**src/rtl/arm_pipe_pkg.sv**
```systemverilog
// Shared types and constants for the ARM968E-S pipeline slice.
// Holds the ALU command encodings and the ID/EXE register bundle.
package arm_pipe_pkg;

    localparam int REG_ADDR_W = 4;
    localparam int WORD_W     = 32;
    localparam int SHIFT_OP_W = 12;
    localparam int IMM24_W    = 24;
    localparam int SR_W       = 4;
    localparam int CMD_W      = 4;

    localparam logic [CMD_W-1:0] EXE_NOP = 4'b0000;
    localparam logic [CMD_W-1:0] EXE_MOV = 4'b0001;
    localparam logic [CMD_W-1:0] EXE_MVN = 4'b1001;
    localparam logic [CMD_W-1:0] EXE_ADD = 4'b0010;
    localparam logic [CMD_W-1:0] EXE_ADC = 4'b0011;
    localparam logic [CMD_W-1:0] EXE_SUB = 4'b0100;
    localparam logic [CMD_W-1:0] EXE_SBC = 4'b0101;
    localparam logic [CMD_W-1:0] EXE_AND = 4'b0110;
    localparam logic [CMD_W-1:0] EXE_ORR = 4'b0111;
    localparam logic [CMD_W-1:0] EXE_EOR = 4'b1000;
    localparam logic [CMD_W-1:0] EXE_CMP = 4'b0100;
    localparam logic [CMD_W-1:0] EXE_TST = 4'b0110;
    localparam logic [CMD_W-1:0] EXE_LDR = 4'b0010;
    localparam logic [CMD_W-1:0] EXE_STR = 4'b0010;

    typedef struct packed {
        logic                  valid;
        logic                  wb_en;
        logic                  mem_r_en;
        logic                  mem_w_en;
        logic                  b;
        logic                  s;
        logic [CMD_W-1:0]      exe_cmd;
        logic [WORD_W-1:0]     pc;
        logic [WORD_W-1:0]     val_rn;
        logic [WORD_W-1:0]     val_rm;
        logic                  imm;
        logic [SHIFT_OP_W-1:0] shift_op;
        logic [IMM24_W-1:0]    simm24;
        logic [REG_ADDR_W-1:0] dest;
        logic [REG_ADDR_W-1:0] src1;
        logic [REG_ADDR_W-1:0] src2;
        logic [SR_W-1:0]       sr;
    } id_exe_t;

endpackage

```
**src/rtl/sat_counter.sv**
```systemverilog
// Saturating up-counter with synchronous active-low reset and clear.
// Holds at all-ones instead of wrapping.
module sat_counter #(
    parameter int W = 16
) (
    input  logic         clk,
    input  logic         rst,
    input  logic         clr,
    input  logic         inc,
    output logic [W-1:0] cnt
);

    logic [W-1:0] r_cnt;

    always_ff @(posedge clk) begin
        if (!rst || clr) begin
            r_cnt <= '0;
        end else if (inc && (r_cnt != '1)) begin
            r_cnt <= r_cnt + W'(1);
        end
    end

    assign cnt = r_cnt;

endmodule

```
**src/rtl/id_exe_stage_reg.sv**
```systemverilog
// ID/EXE pipeline register with flush, freeze and debug counters.
// Bubbles carry data but never carry live control bits.
module id_exe_stage_reg
    import arm_pipe_pkg::*;
#(
    parameter int CNT_W = 16
) (
    input  logic                  clk,
    input  logic                  rst,
    input  logic                  flush,
    input  logic                  freeze,
    input  logic                  clr_cnt,
    input  logic                  valid_in,
    input  logic                  WB_EN_in,
    input  logic                  MEM_R_EN_in,
    input  logic                  MEM_W_EN_in,
    input  logic                  B_in,
    input  logic                  S_in,
    input  logic [CMD_W-1:0]      EXE_CMD_in,
    input  logic [WORD_W-1:0]     PC_in,
    input  logic [WORD_W-1:0]     Val_Rn_in,
    input  logic [WORD_W-1:0]     Val_Rm_in,
    input  logic                  imm_in,
    input  logic [SHIFT_OP_W-1:0] Shift_operand_in,
    input  logic [IMM24_W-1:0]    Signed_imm_24_in,
    input  logic [REG_ADDR_W-1:0] Dest_in,
    input  logic [REG_ADDR_W-1:0] src1_in,
    input  logic [REG_ADDR_W-1:0] src2_in,
    input  logic [SR_W-1:0]       SR_in,
    output logic                  valid_out,
    output logic                  WB_EN_out,
    output logic                  MEM_R_EN_out,
    output logic                  MEM_W_EN_out,
    output logic                  B_out,
    output logic                  S_out,
    output logic [CMD_W-1:0]      EXE_CMD_out,
    output logic [WORD_W-1:0]     PC_out,
    output logic [WORD_W-1:0]     Val_Rn_out,
    output logic [WORD_W-1:0]     Val_Rm_out,
    output logic                  imm_out,
    output logic [SHIFT_OP_W-1:0] Shift_operand_out,
    output logic [IMM24_W-1:0]    Signed_imm_24_out,
    output logic [REG_ADDR_W-1:0] Dest_out,
    output logic [REG_ADDR_W-1:0] src1_out,
    output logic [REG_ADDR_W-1:0] src2_out,
    output logic [SR_W-1:0]       SR_out,
    output logic [CNT_W-1:0]      bubble_cnt,
    output logic [CNT_W-1:0]      stall_cnt
);

    id_exe_t r_q;
    id_exe_t w_ld;
    logic    w_bubble_inc;
    logic    w_stall_inc;

    always_comb begin
        w_ld          = '0;
        w_ld.valid    = valid_in;
        w_ld.wb_en    = valid_in & WB_EN_in;
        w_ld.mem_r_en = valid_in & MEM_R_EN_in;
        w_ld.mem_w_en = valid_in & MEM_W_EN_in;
        w_ld.b        = valid_in & B_in;
        w_ld.s        = valid_in & S_in;
        w_ld.exe_cmd  = EXE_CMD_in;
        w_ld.pc       = PC_in;
        w_ld.val_rn   = Val_Rn_in;
        w_ld.val_rm   = Val_Rm_in;
        w_ld.imm      = imm_in;
        w_ld.shift_op = Shift_operand_in;
        w_ld.simm24   = Signed_imm_24_in;
        w_ld.dest     = Dest_in;
        w_ld.src1     = src1_in;
        w_ld.src2     = src2_in;
        w_ld.sr       = SR_in;
    end

    always_ff @(posedge clk) begin
        if (!rst || flush) begin
            r_q <= '0;
        end else if (!freeze) begin
            r_q <= w_ld;
        end
    end

    // A frozen hazard slot is a stall, not a new bubble.
    assign w_bubble_inc = flush | (~freeze & ~valid_in);
    assign w_stall_inc  = freeze & ~flush;

    sat_counter #(.W(CNT_W)) u_bubble_cnt (
        .clk (clk),
        .rst (rst),
        .clr (clr_cnt),
        .inc (w_bubble_inc),
        .cnt (bubble_cnt)
    );

    sat_counter #(.W(CNT_W)) u_stall_cnt (
        .clk (clk),
        .rst (rst),
        .clr (clr_cnt),
        .inc (w_stall_inc),
        .cnt (stall_cnt)
    );

    assign valid_out         = r_q.valid;
    assign WB_EN_out         = r_q.wb_en;
    assign MEM_R_EN_out      = r_q.mem_r_en;
    assign MEM_W_EN_out      = r_q.mem_w_en;
    assign B_out             = r_q.b;
    assign S_out             = r_q.s;
    assign EXE_CMD_out       = r_q.exe_cmd;
    assign PC_out            = r_q.pc;
    assign Val_Rn_out        = r_q.val_rn;
    assign Val_Rm_out        = r_q.val_rm;
    assign imm_out           = r_q.imm;
    assign Shift_operand_out = r_q.shift_op;
    assign Signed_imm_24_out = r_q.simm24;
    assign Dest_out          = r_q.dest;
    assign src1_out          = r_q.src1;
    assign src2_out          = r_q.src2;
    assign SR_out            = r_q.sr;

endmodule

```
**config.mk**
```make
export PLATFORM = ihp-sg13g2
export DESIGN_NAME = id_exe_stage_reg
export DESIGN_NICKNAME = d
export VERILOG_FILES = /design/src/rtl/arm_pipe_pkg.sv /design/src/rtl/sat_counter.sv /design/src/rtl/id_exe_stage_reg.sv
export SDC_FILE = /design/constraint.sdc
export NUM_CORES = 1
export LEC_CHECK = 0
export BUFFER_PORTS_ARGS = -buffer_cell sg13g2_buf_2
export CAP_MARGIN = 20
export CORE_ASPECT_RATIO = 1.5
export CORE_MARGIN = 22
export CORE_UTILIZATION = 55
export CTS_BUF_LIST = sg13g2_buf_2 sg13g2_buf_4 sg13g2_buf_8
export DETAILED_ROUTE_END_ITERATION = 10
export GPL_ROUTABILITY_DRIVEN = 0
export PLACE_DENSITY = 0.84
export SKIP_CTS_REPAIR_TIMING = 1
export SLEW_MARGIN = 10
export SYNTH_ARGS = -nofsm -noshare
export SYNTH_HDL_FRONTEND = slang
export SYNTH_HIERARCHICAL = 1
export SYNTH_SLANG_ARGS = --single-unit
export TNS_END_PERCENT = 20
```
**constraint.sdc**
```tcl
create_clock -name clk -period 3.8 [get_ports clk]
set_clock_uncertainty 0.1 [all_clocks]
set_input_delay 1.14 -clock clk [delete_from_list [all_inputs] [get_ports clk]]
set_output_delay 1.14 -clock clk [all_outputs]
set_load 0.01 [all_outputs]
```
==> results of run 1 <==
## kinds of logic after synthesis
logic type             Yosys count  synth area share [%]
other                            3                 0.129
DFF                            191                  55.6
and+or+nand+nor                418                  21.6
AOI/OAI and AO/OA              212                  15.0
buffers and inverters           62                  7.71
## per-stage QoR
stage / setup slack [ns] / hold WS (ns) / instance area, um^2
2_1_floorplan: 1.35 / 0.194 / 18200
3_3_place_gp: 1.04 / 0.186 / 20800
3_5_place_dp: 0.961 / 0.185 / 20800
4_1_cts: 1.28 / 0.193 / 21900
5_1_grt: 1.13 / 0.205 / 21900
6_report: 1.27 / 0.194 / 21900
## synth_stat cells, drive strengths merged
cell and number:
buf 57, o21ai 21, and2 4, nor2b 9
and3 6, nor4 8, nand3b 11, or4 2
a21oi 191, tiehi 3, nor2 12, nand4 8
nand3 8, or3 6, nor3 16, dfrbpq 191
nand2b 159, nand2 169, inv 5
## worst paths after layout
check,from,end,slack [ns]
setup reg to reg,u_bubble_cnt/cnt[5],u_bubble_cnt/cnt[14],2.33
setup / recovery,freeze,SR_out[1],1.27
hold / removal,SR_out[3],SR_out[3],0.19
hold reg to reg,SR_out[3],SR_out[3],0.19
## state kept, by name (all words and copies together), names as in the netlist
signal,flops
u_stall_cnt/cnt,16
src2_out,4
Val_Rn_out,32
MEM_R_EN_out,1
src1_out,4
Dest_out,4
B_out,1
PC_out,32
Shift_operand_out,12
u_bubble_cnt/cnt,16
S_out,1
imm_out,1
Signed_imm_24_out,24
valid_out,1
MEM_W_EN_out,1
EXE_CMD_out,4
Val_Rm_out,32
WB_EN_out,1
SR_out,4
## layer usage
metal   vias up  part of all wire (%)  wire length, um  track usage [%]
Metal5        -                     0                0                0
Metal2     3417                    51            20000             26.3
Metal4        0                   3.0             1160           0.0467
Metal3      190                    46            18100             17.5
Metal1     4153                     -                -                -
## critical path, stage by stage
cell and delay, ns:
buf_2 0.09, buf_1 0.20, buf_1 0.17, buf_1 0.14, buf_1 0.16, buf_1 0.16
buf_1 0.18, buf_1 0.18, nand2b_1 0.11, a21oi_1 0.07
## area by class of cell
type / count / area, um^2 / area share [%]
Timing Repair Buffer: 439 / 3830 / 17.5
Clock buffer: 49 / 1160 / 5.27
Clock inverter: 1 / 5.44 / 0.0248
Inverter: 5 / 27.2 / 0.124
Tie cell: 191 / 1390 / 6.32
Multi-Input combinational cell: 630 / 6170 / 28.1
Sequential cell: 191 / 9360 / 42.7
## power breakdown
group	switching [uW]	internal, uW	total (uW)
sequential	18.5	2780	2800
clock	568	945	1510
combinational	157	129	286
==> impl_metrics.toml, run 1 <==
[timing]
slew_viol_final = 0
slew_headroom_pct = 84.9
hold_viol_final = 0
fmaxAchievable_ghz = 0.396
setup_viol = 0
drv_fanout = 1
tightestPinTransition_ns = 0.380
post-route-period-util_pct = 66.5
rsz0062_at_grt = "no"
setup_tns_ns = 0
min_period_ns = 2.53

[layout]
final_cell_mix = "buf_2, dfrbpq_1, tiehi, nand2_1, nand2b_1"
final_common_cell = "buf_2"
drive_gt1_share_pct = 34.7
fin_cells = 1506
nets = 1671
syn_to_final_growth_pct = 30.2
fin_util_pct = 72.7
diodes = 0
n_fill_cell = 1362

[routing]
ant_nets = 0
viasPerCell = 5.15
dr.pass1.iters = 5
first_iter_violations = 361
drcViolationCount = 0
vias = 7760
routedWlPerCell_um = 26.1
routed_wl_um = 39300

[placed_design]
dp_hpwl_um = 32200
placed_cells = 1456
io_buffers = 354

[setup_path]
path_class = "in -> reg"
crit_fanout = 8
end_kind = "flop"
startpoint_type = "input port"
required_ns = 3.87
ff2ff_path_depth = 4
cp_data_arrival_time_ns = 2.60

[power_and_ir_drop]
ir_drop_uv = 5790
p_total_uw = 4600
power.density_mw_per_mm2 = 210
p_leak_uw = 0.657

[clock_tree]
cts_made_buffers = 49
cts_sinks = 191
clk_pin_slew_worst_paths_ns = 0.03
clockBufferDepth = 3
clk_latency_ns = 0.30
cts.htree.levels = 5
cts_tree = "built"
cts-root-buf = "buf_8"

[logic_synthesis]
synth.area.top_cells = "dfrbpq_1, a21oi_2, nand2b_1, nand2_1, buf_16"
yosysUniqueCellTypes = 28
synth_top_area_share_pct = 55.6
ys_seq_area_share_pct = 55.6
netlist_area_mm2 = 0.0168
yosys_register_bits = 191
syn_avg_cell_area_um2 = 19.0
syn_inst = 886
synth_warnings = 5
synth_top_cell_by_area = "dfrbpq_1"

[worst_hold_path]
hold-path-cell-count = 2
hp-class = "reg -> reg"

[die]
start_util_pct = 55.8
nWellTaps = 0
die_w_um = 187
ios = 355
fp-row-count = 56
die_y_um = 258
core_mm2 = 0.0302
die-area_mm2 = 0.0483

[global_routing]
grt_use_total_pct = 10.7
grt_pass1_wl_um = 57700
grt_pass1_vias = 8038
grt.overflow.total = 0
antenna_found_initial = 0
grt_max_degree = 17

[run_status]
status = "finished, violations left"
violations = "max-fanout violations"

[run]
cap_viol_max_count = 0
(Power assumes the default switching activity.)
==> inputs of run 2 (changes only) <==
--- a/config.mk
+++ b/config.mk
@@ -5,15 +5,16 @@
 export SDC_FILE = /design/constraint.sdc
 export NUM_CORES = 1
 export LEC_CHECK = 0
+export ABC_AREA = 1
 export BUFFER_PORTS_ARGS = -buffer_cell sg13g2_buf_2
 export CAP_MARGIN = 20
 export CORE_ASPECT_RATIO = 1.5
 export CORE_MARGIN = 22
-export CORE_UTILIZATION = 55
+export CORE_UTILIZATION = 48
 export CTS_BUF_LIST = sg13g2_buf_2 sg13g2_buf_4 sg13g2_buf_8
 export DETAILED_ROUTE_END_ITERATION = 10
 export GPL_ROUTABILITY_DRIVEN = 0
-export PLACE_DENSITY = 0.84
+export PLACE_DENSITY = 0.77
 export SKIP_CTS_REPAIR_TIMING = 1
 export SLEW_MARGIN = 10
 export SYNTH_ARGS = -nofsm -noshare
==> constraint.sdc (replaced) <==
create_clock -name clk -period 2.1 [get_ports clk]
set_clock_uncertainty 0.1 [all_clocks]
set_input_delay 0.63 -clock clk [delete_from_list [all_inputs] [get_ports clk]]
set_output_delay 0.63 -clock clk [all_outputs]
set_load 0.01 [all_outputs]
==> run 2 against run 1 <==
Critical path depth is 1 higher. Power is 81% higher. Combinational power is 91% higher. Hold slack better by 0.0015 ns. Largest power group unchanged. First-iteration DRC count is 4.7% lower. The run still ends with max-fanout violations unresolved. Clock power is 79% higher.
==> impl_metrics.toml, run 2 <==
[clock_tree]
clockBufferDepth = 3
cts_sinks = 191
cts_tree = "built"
clk_latency_ns = 0.31
cts-root-buf = "buf_8"
cts_made_buffers = 49
clk_pin_slew_worst_paths_ns = 0.03
cts.htree.levels = 5

[setup_path]
cp_data_arrival_time_ns = 1.91
rr_startpoint = "u_stall_cnt/cnt[1]"
path_class = "reg -> reg"
startpoint_type = "flop"
crit_end = "u_stall_cnt/cnt[10]"
startpoint = "u_stall_cnt/cnt[1]"
end_kind = "flop"
regToRegEndpoint = "u_stall_cnt/cnt[10]"
ff2ff_path_depth = 11
ff2ff_setup_slack_ns = 0.27
crit_fanout = 7
required_ns = 2.18

[timing]
drv_fanout = 1
slew_viol_final = 0
rsz0062_at_grt = "no"
hold_viol_final = 0
fmaxAchievable_ghz = 0.546
min_period_ns = 1.83
tightestPinTransition_ns = 0.361
slew_headroom_pct = 85.6
post-route-period-util_pct = 87.1
setup_tns_ns = 0
setup_viol = 0

[layout]
post-route-cell-area_mm2 = 0.0223
drive_gt1_share_pct = 40.7
n_fill_cell = 1874
diodes = 0
fin_cells = 1564
final_common_cell = "buf_2"
final_cell_mix = "buf_2, nand2_1, dfrbpq_1, tiehi, a21oi_2"
syn_to_final_growth_pct = 28.6
nets = 1729

[routing]
routed_wl_um = 40700
first_iter_violations = 344
ant_nets = 0
vias = 7844
drcViolationCount = 0
routedWlPerCell_um = 26.0
viasPerCell = 5.02
dr.pass1.iters = 6

[die]
nWellTaps = 0
start_util_pct = 48.5
die_w_um = 199
ios = 355
core_mm2 = 0.0357
die_y_um = 277
die-area_mm2 = 0.0552
fp-row-count = 61

[global_routing]
grt_pass1_vias = 8296
grt_use_total_pct = 9.74
antenna_found_initial = 0
grt_max_degree = 17
grt_pass1_wl_um = 60100
grt.overflow.total = 0

[placed_design]
dpl_cell_area_mm2 = 0.0211
dp_hpwl_um = 34000
io_buffers = 354
placed_cells = 1511

[logic_synthesis]
synth_top_cell_by_area = "dfrbpq_1"
yosys_register_bits = 191
ys.flop_type = "dfrbpq_1"
syn_inst = 926
syn_avg_cell_area_um2 = 18.7
yosysMostFrequentCell = "nand2_1"
yosysUniqueCellTypes = 25
synth_common_cells = "nand2_1, dfrbpq_1, a21oi_2"
synth_top_area_share_pct = 53.9
synth_warnings = 5
synth.area.top_cells = "dfrbpq_1, nand2_1, a21oi_2, nand2_2, buf_16"
ys_seq_area_share_pct = 53.9
netlist_area_mm2 = 0.0173

[power_and_ir_drop]
ir_drop_uv = 6880
p_total_uw = 8330
power.density_mw_per_mm2 = 373
p_leak_uw = 0.973

[run_status]
violations = "max-fanout violations"
status = "finished, violations left"

[run]
cap_viol_max_count = 0

[worst_hold_path]
hp-class = "reg -> reg"
run 2: cell type report:
class / instances / area, um^2 / area share, %
Clock buffer: 49 / 1160 / 5.18
Clock inverter: 1 / 5.44 / 0.0244
Inverter: 34 / 223 / 1.00
Multi-Input combinational cell: 637 / 6170 / 27.6
Sequential cell: 191 / 9360 / 42.0
Tie cell: 191 / 1390 / 6.21
Timing Repair Buffer: 461 / 4010 / 18.0
run 2: report_power, final:
part	switching (uW)	total (uW)	internal, uW
registers	34.7	5080	5040
logic	330	547	217
clock network	995	2710	1710
run 2: metrics by stage:
step / utilization (%) / hold WS (ns) / setup WS [ns]
finish: 62.4 / 0.196 / 0.270
global route: 62.4 / 0.216 / 0.0392
CTS: 62.3 / 0.195 / 0.0888
detailed placement: 59.1 / 0.187 / 0.115
global placement: 59.0 / 0.183 / 0.161
floorplan: - / 0.198 / 0.417
run 2: kinds of logic after synthesis:
| logic type | Yosys count | synth area share, % |
|---|---|---|
| other cells | 3 | 0.126 |
| buf+inv | 95 | 10.4 |
| flops | 191 | 53.9 |
| simple gates | 437 | 21.3 |
| xor+xnor | 8 | 0.669 |
| compound gates | 192 | 13.6 |
run 2: layer usage:
layer	GRT usage, %	vias to the layer above	wire, um
Metal1	-	4225	-
Metal2	23.6	3477	20900
Metal3	16.0	142	18800
Metal4	0.176	0	1000
Metal5	0	-	0
run 2: worst min path at each step:
stage,startpoint,end,cells after the start
after floorplan,SR_out[3],SR_out[3],2
after global placement,SR_out[3],SR_out[3],2
after detailed placement,SR_out[3],SR_out[3],2
after CTS,SR_out[3],SR_out[3],2
after global routing,Shift_operand_out[11],Shift_operand_out[11],2
final,SR_out[3],SR_out[3],2
run 2: critical path, cell delays in order, from the launching register on:
cell and delay (ns):
dfrbpq_1 0.21, nand2_2 0.09, nor3_2 0.14, nand4_1 0.18, nor3_2 0.13, nand3_1 0.13
nor3_2 0.10, nand3_1 0.27, buf_1 0.14, nand2_2 0.07, nand2_1 0.06, a21oi_1 0.08
==> inputs of run 3 (changes only) <==
--- a/config.mk
+++ b/config.mk
@@ -14,7 +14,7 @@
 export CTS_BUF_LIST = sg13g2_buf_2 sg13g2_buf_4 sg13g2_buf_8
 export DETAILED_ROUTE_END_ITERATION = 10
 export GPL_ROUTABILITY_DRIVEN = 0
-export PLACE_DENSITY = 0.77
+export PLACE_DENSITY = 0.84
 export SKIP_CTS_REPAIR_TIMING = 1
 export SLEW_MARGIN = 10
 export SYNTH_ARGS = -nofsm -noshare
==> run 3 against run 2 <==
The flow still finishes with violations (max-fanout violations). Hold slack better by 0.0046 ns. Non-clock buffer count is 10 lower. Global-route usage fell by 0.067 points. Highest routed layer unchanged.
==> impl_metrics.toml, run 3 (same netlist as run 2, synthesis figures left out) <==
[global_routing]
grt_pass1_vias = 8190
grt_max_degree = 17
grt_pass1_wl_um = 59500
antenna_found_initial = 0
grt_use_total_pct = 9.68
grt.overflow.total = 0

[power_and_ir_drop]
p_total_uw = 8340
power_frac_seq_pct = 60.9
ir_drop_uv = 11100
swShare_pct = 16.5
power.density_mw_per_mm2 = 375
p_comb_share_pct = 6.6
clkPwrFrac_pct = 32.6
p_leak_uw = 0.976
internal_power_uw = 6970
p_switching_uw = 1370

[run_status]
status = "finished, violations left"
violations = "max-fanout violations"

[layout]
syn_to_final_growth_pct = 28.2
final_common_cell = "buf_2"
final_cell_mix = "buf_2, nand2_1, dfrbpq_1, tiehi, a21oi_2"
diodes = 0
drive_gt1_share_pct = 41.1
fin_cells = 1554
post-route-cell-area_mm2 = 0.0222
nets = 1719

[routing]
first_iter_violations = 336
ant_nets = 0
dr.pass1.iters = 5
routedWlPerCell_um = 26.1
viasPerCell = 5.08
vias = 7895
drcViolationCount = 0
routed_wl_um = 40500

[placed_design]
io_buffers = 354
placed_cells = 1499
dpl_cell_area_mm2 = 0.0210
dp_hpwl_um = 33800

[timing]
slew_viol_final = 0
setup_viol = 0
post-route-period-util_pct = 94.7
drv_fanout = 1
tightestPinTransition_ns = 0.268
hold_slack_ns = 0.200
hold_viol_final = 0
slew_headroom_pct = 89.3
min_period_ns = 1.99
fmaxAchievable_ghz = 0.503
setup_tns_ns = 0

[setup_path]
required_ns = 2.18
rr_startpoint = "u_stall_cnt/cnt[0]"
cp_data_arrival_time_ns = 2.07
crit_top_cell = "nor3_2"
startpoint = "u_stall_cnt/cnt[0]"
crit_fanout = 8
cp_slowest_stage_delay_ns = 0.25
path_class = "reg -> reg"
path_cells = "nand2_2 > nor3_2 > nand4_1 > nor3_2 > nand3_1 > nor3_2 > nand3_1 > buf_1 > nand2_1 > nand2_1 > a21oi_1"
slowest_stage = "nand3_1"
end_kind = "flop"
startpoint_type = "flop"

[run]
cap_viol_max_count = 0

[clock_tree]
cts_made_buffers = 49
cts-root-buf = "buf_8"
clk_latency_ns = 0.31
cts_tree = "built"
clockBufferDepth = 3
cts.htree.levels = 5
clk_pin_slew_worst_paths_ns = 0.03
cts_sinks = 191

[die]
die_y_um = 277
die-area_mm2 = 0.0552
core_mm2 = 0.0357
fp-row-count = 61
nWellTaps = 0
start_util_pct = 48.5
die_w_um = 199
ios = 355

[worst_hold_path]
hp-class = "reg -> reg"
min_from = "PC_out[31]"
[run 3: cell count changes in the layout (fill, tap and decap cells not counted)]
cell / delta
buf_1: -12
buf_4: +1
buf_2: +1
[run 3: final cells by class]
cell class / count / area, um^2
clock buffer: 49 / 1160
clock inverter: 1 / 5.44
fill: 1861 / 13500
inverter: 34 / 223
multi-input combinational: 637 / 6170
sequential: 191 / 9360
tie: 191 / 1390
timing repair buffer: 451 / 3950
[run 3: critical path, delay by kind of cell (launching register included)]
kind | cells | cell delay (ns)
compound gates | 1 | 0.07
buf+inv | 1 | 0.19
flops | 1 | 0.22
simple gates | 9 | 1.27
[run 3: path summary, 6_finish.rpt]
path	to	slack [ns]	depth (start not counted)
worst max-delay path	u_stall_cnt/cnt[7]	0.11	11
worst max register to register	u_stall_cnt/cnt[7]	0.11	11
worst min-delay path	PC_out[31]	0.20	2
worst min register to register	PC_out[31]	0.20	2
[run 3: power by group through the flow]
stage	Clock, uW	Combinational, uW	Sequential [uW]
finish	2720	548	5080
global route	2910	603	5080
CTS	2750	545	5080
detailed placement	0	542	5120
global placement	0	531	5120
floorplan	0	354	5130
[run 3: through the flow]
stage / setup slack (ns) / util (%)
2_1_floorplan: 0.417 / -
3_3_place_gp: 0.202 / 58.8
3_5_place_dp: 0.116 / 58.8
4_1_cts: 0.0967 / 62.1
5_1_grt: -0.0639 / 62.2
6_report: 0.112 / 62.2
[run 3: routing by layer]
| layer | GRT usage (%) | wire (um) | vias up |
|---|---|---|---|
| Metal4 | 0.160 | 1040 | 0 |
| Metal1 | - | - | 4210 |
| Metal2 | 23.7 | 20900 | 3548 |
| Metal5 | 0 | 0 | - |
| Metal3 | 15.7 | 18600 | 137 |
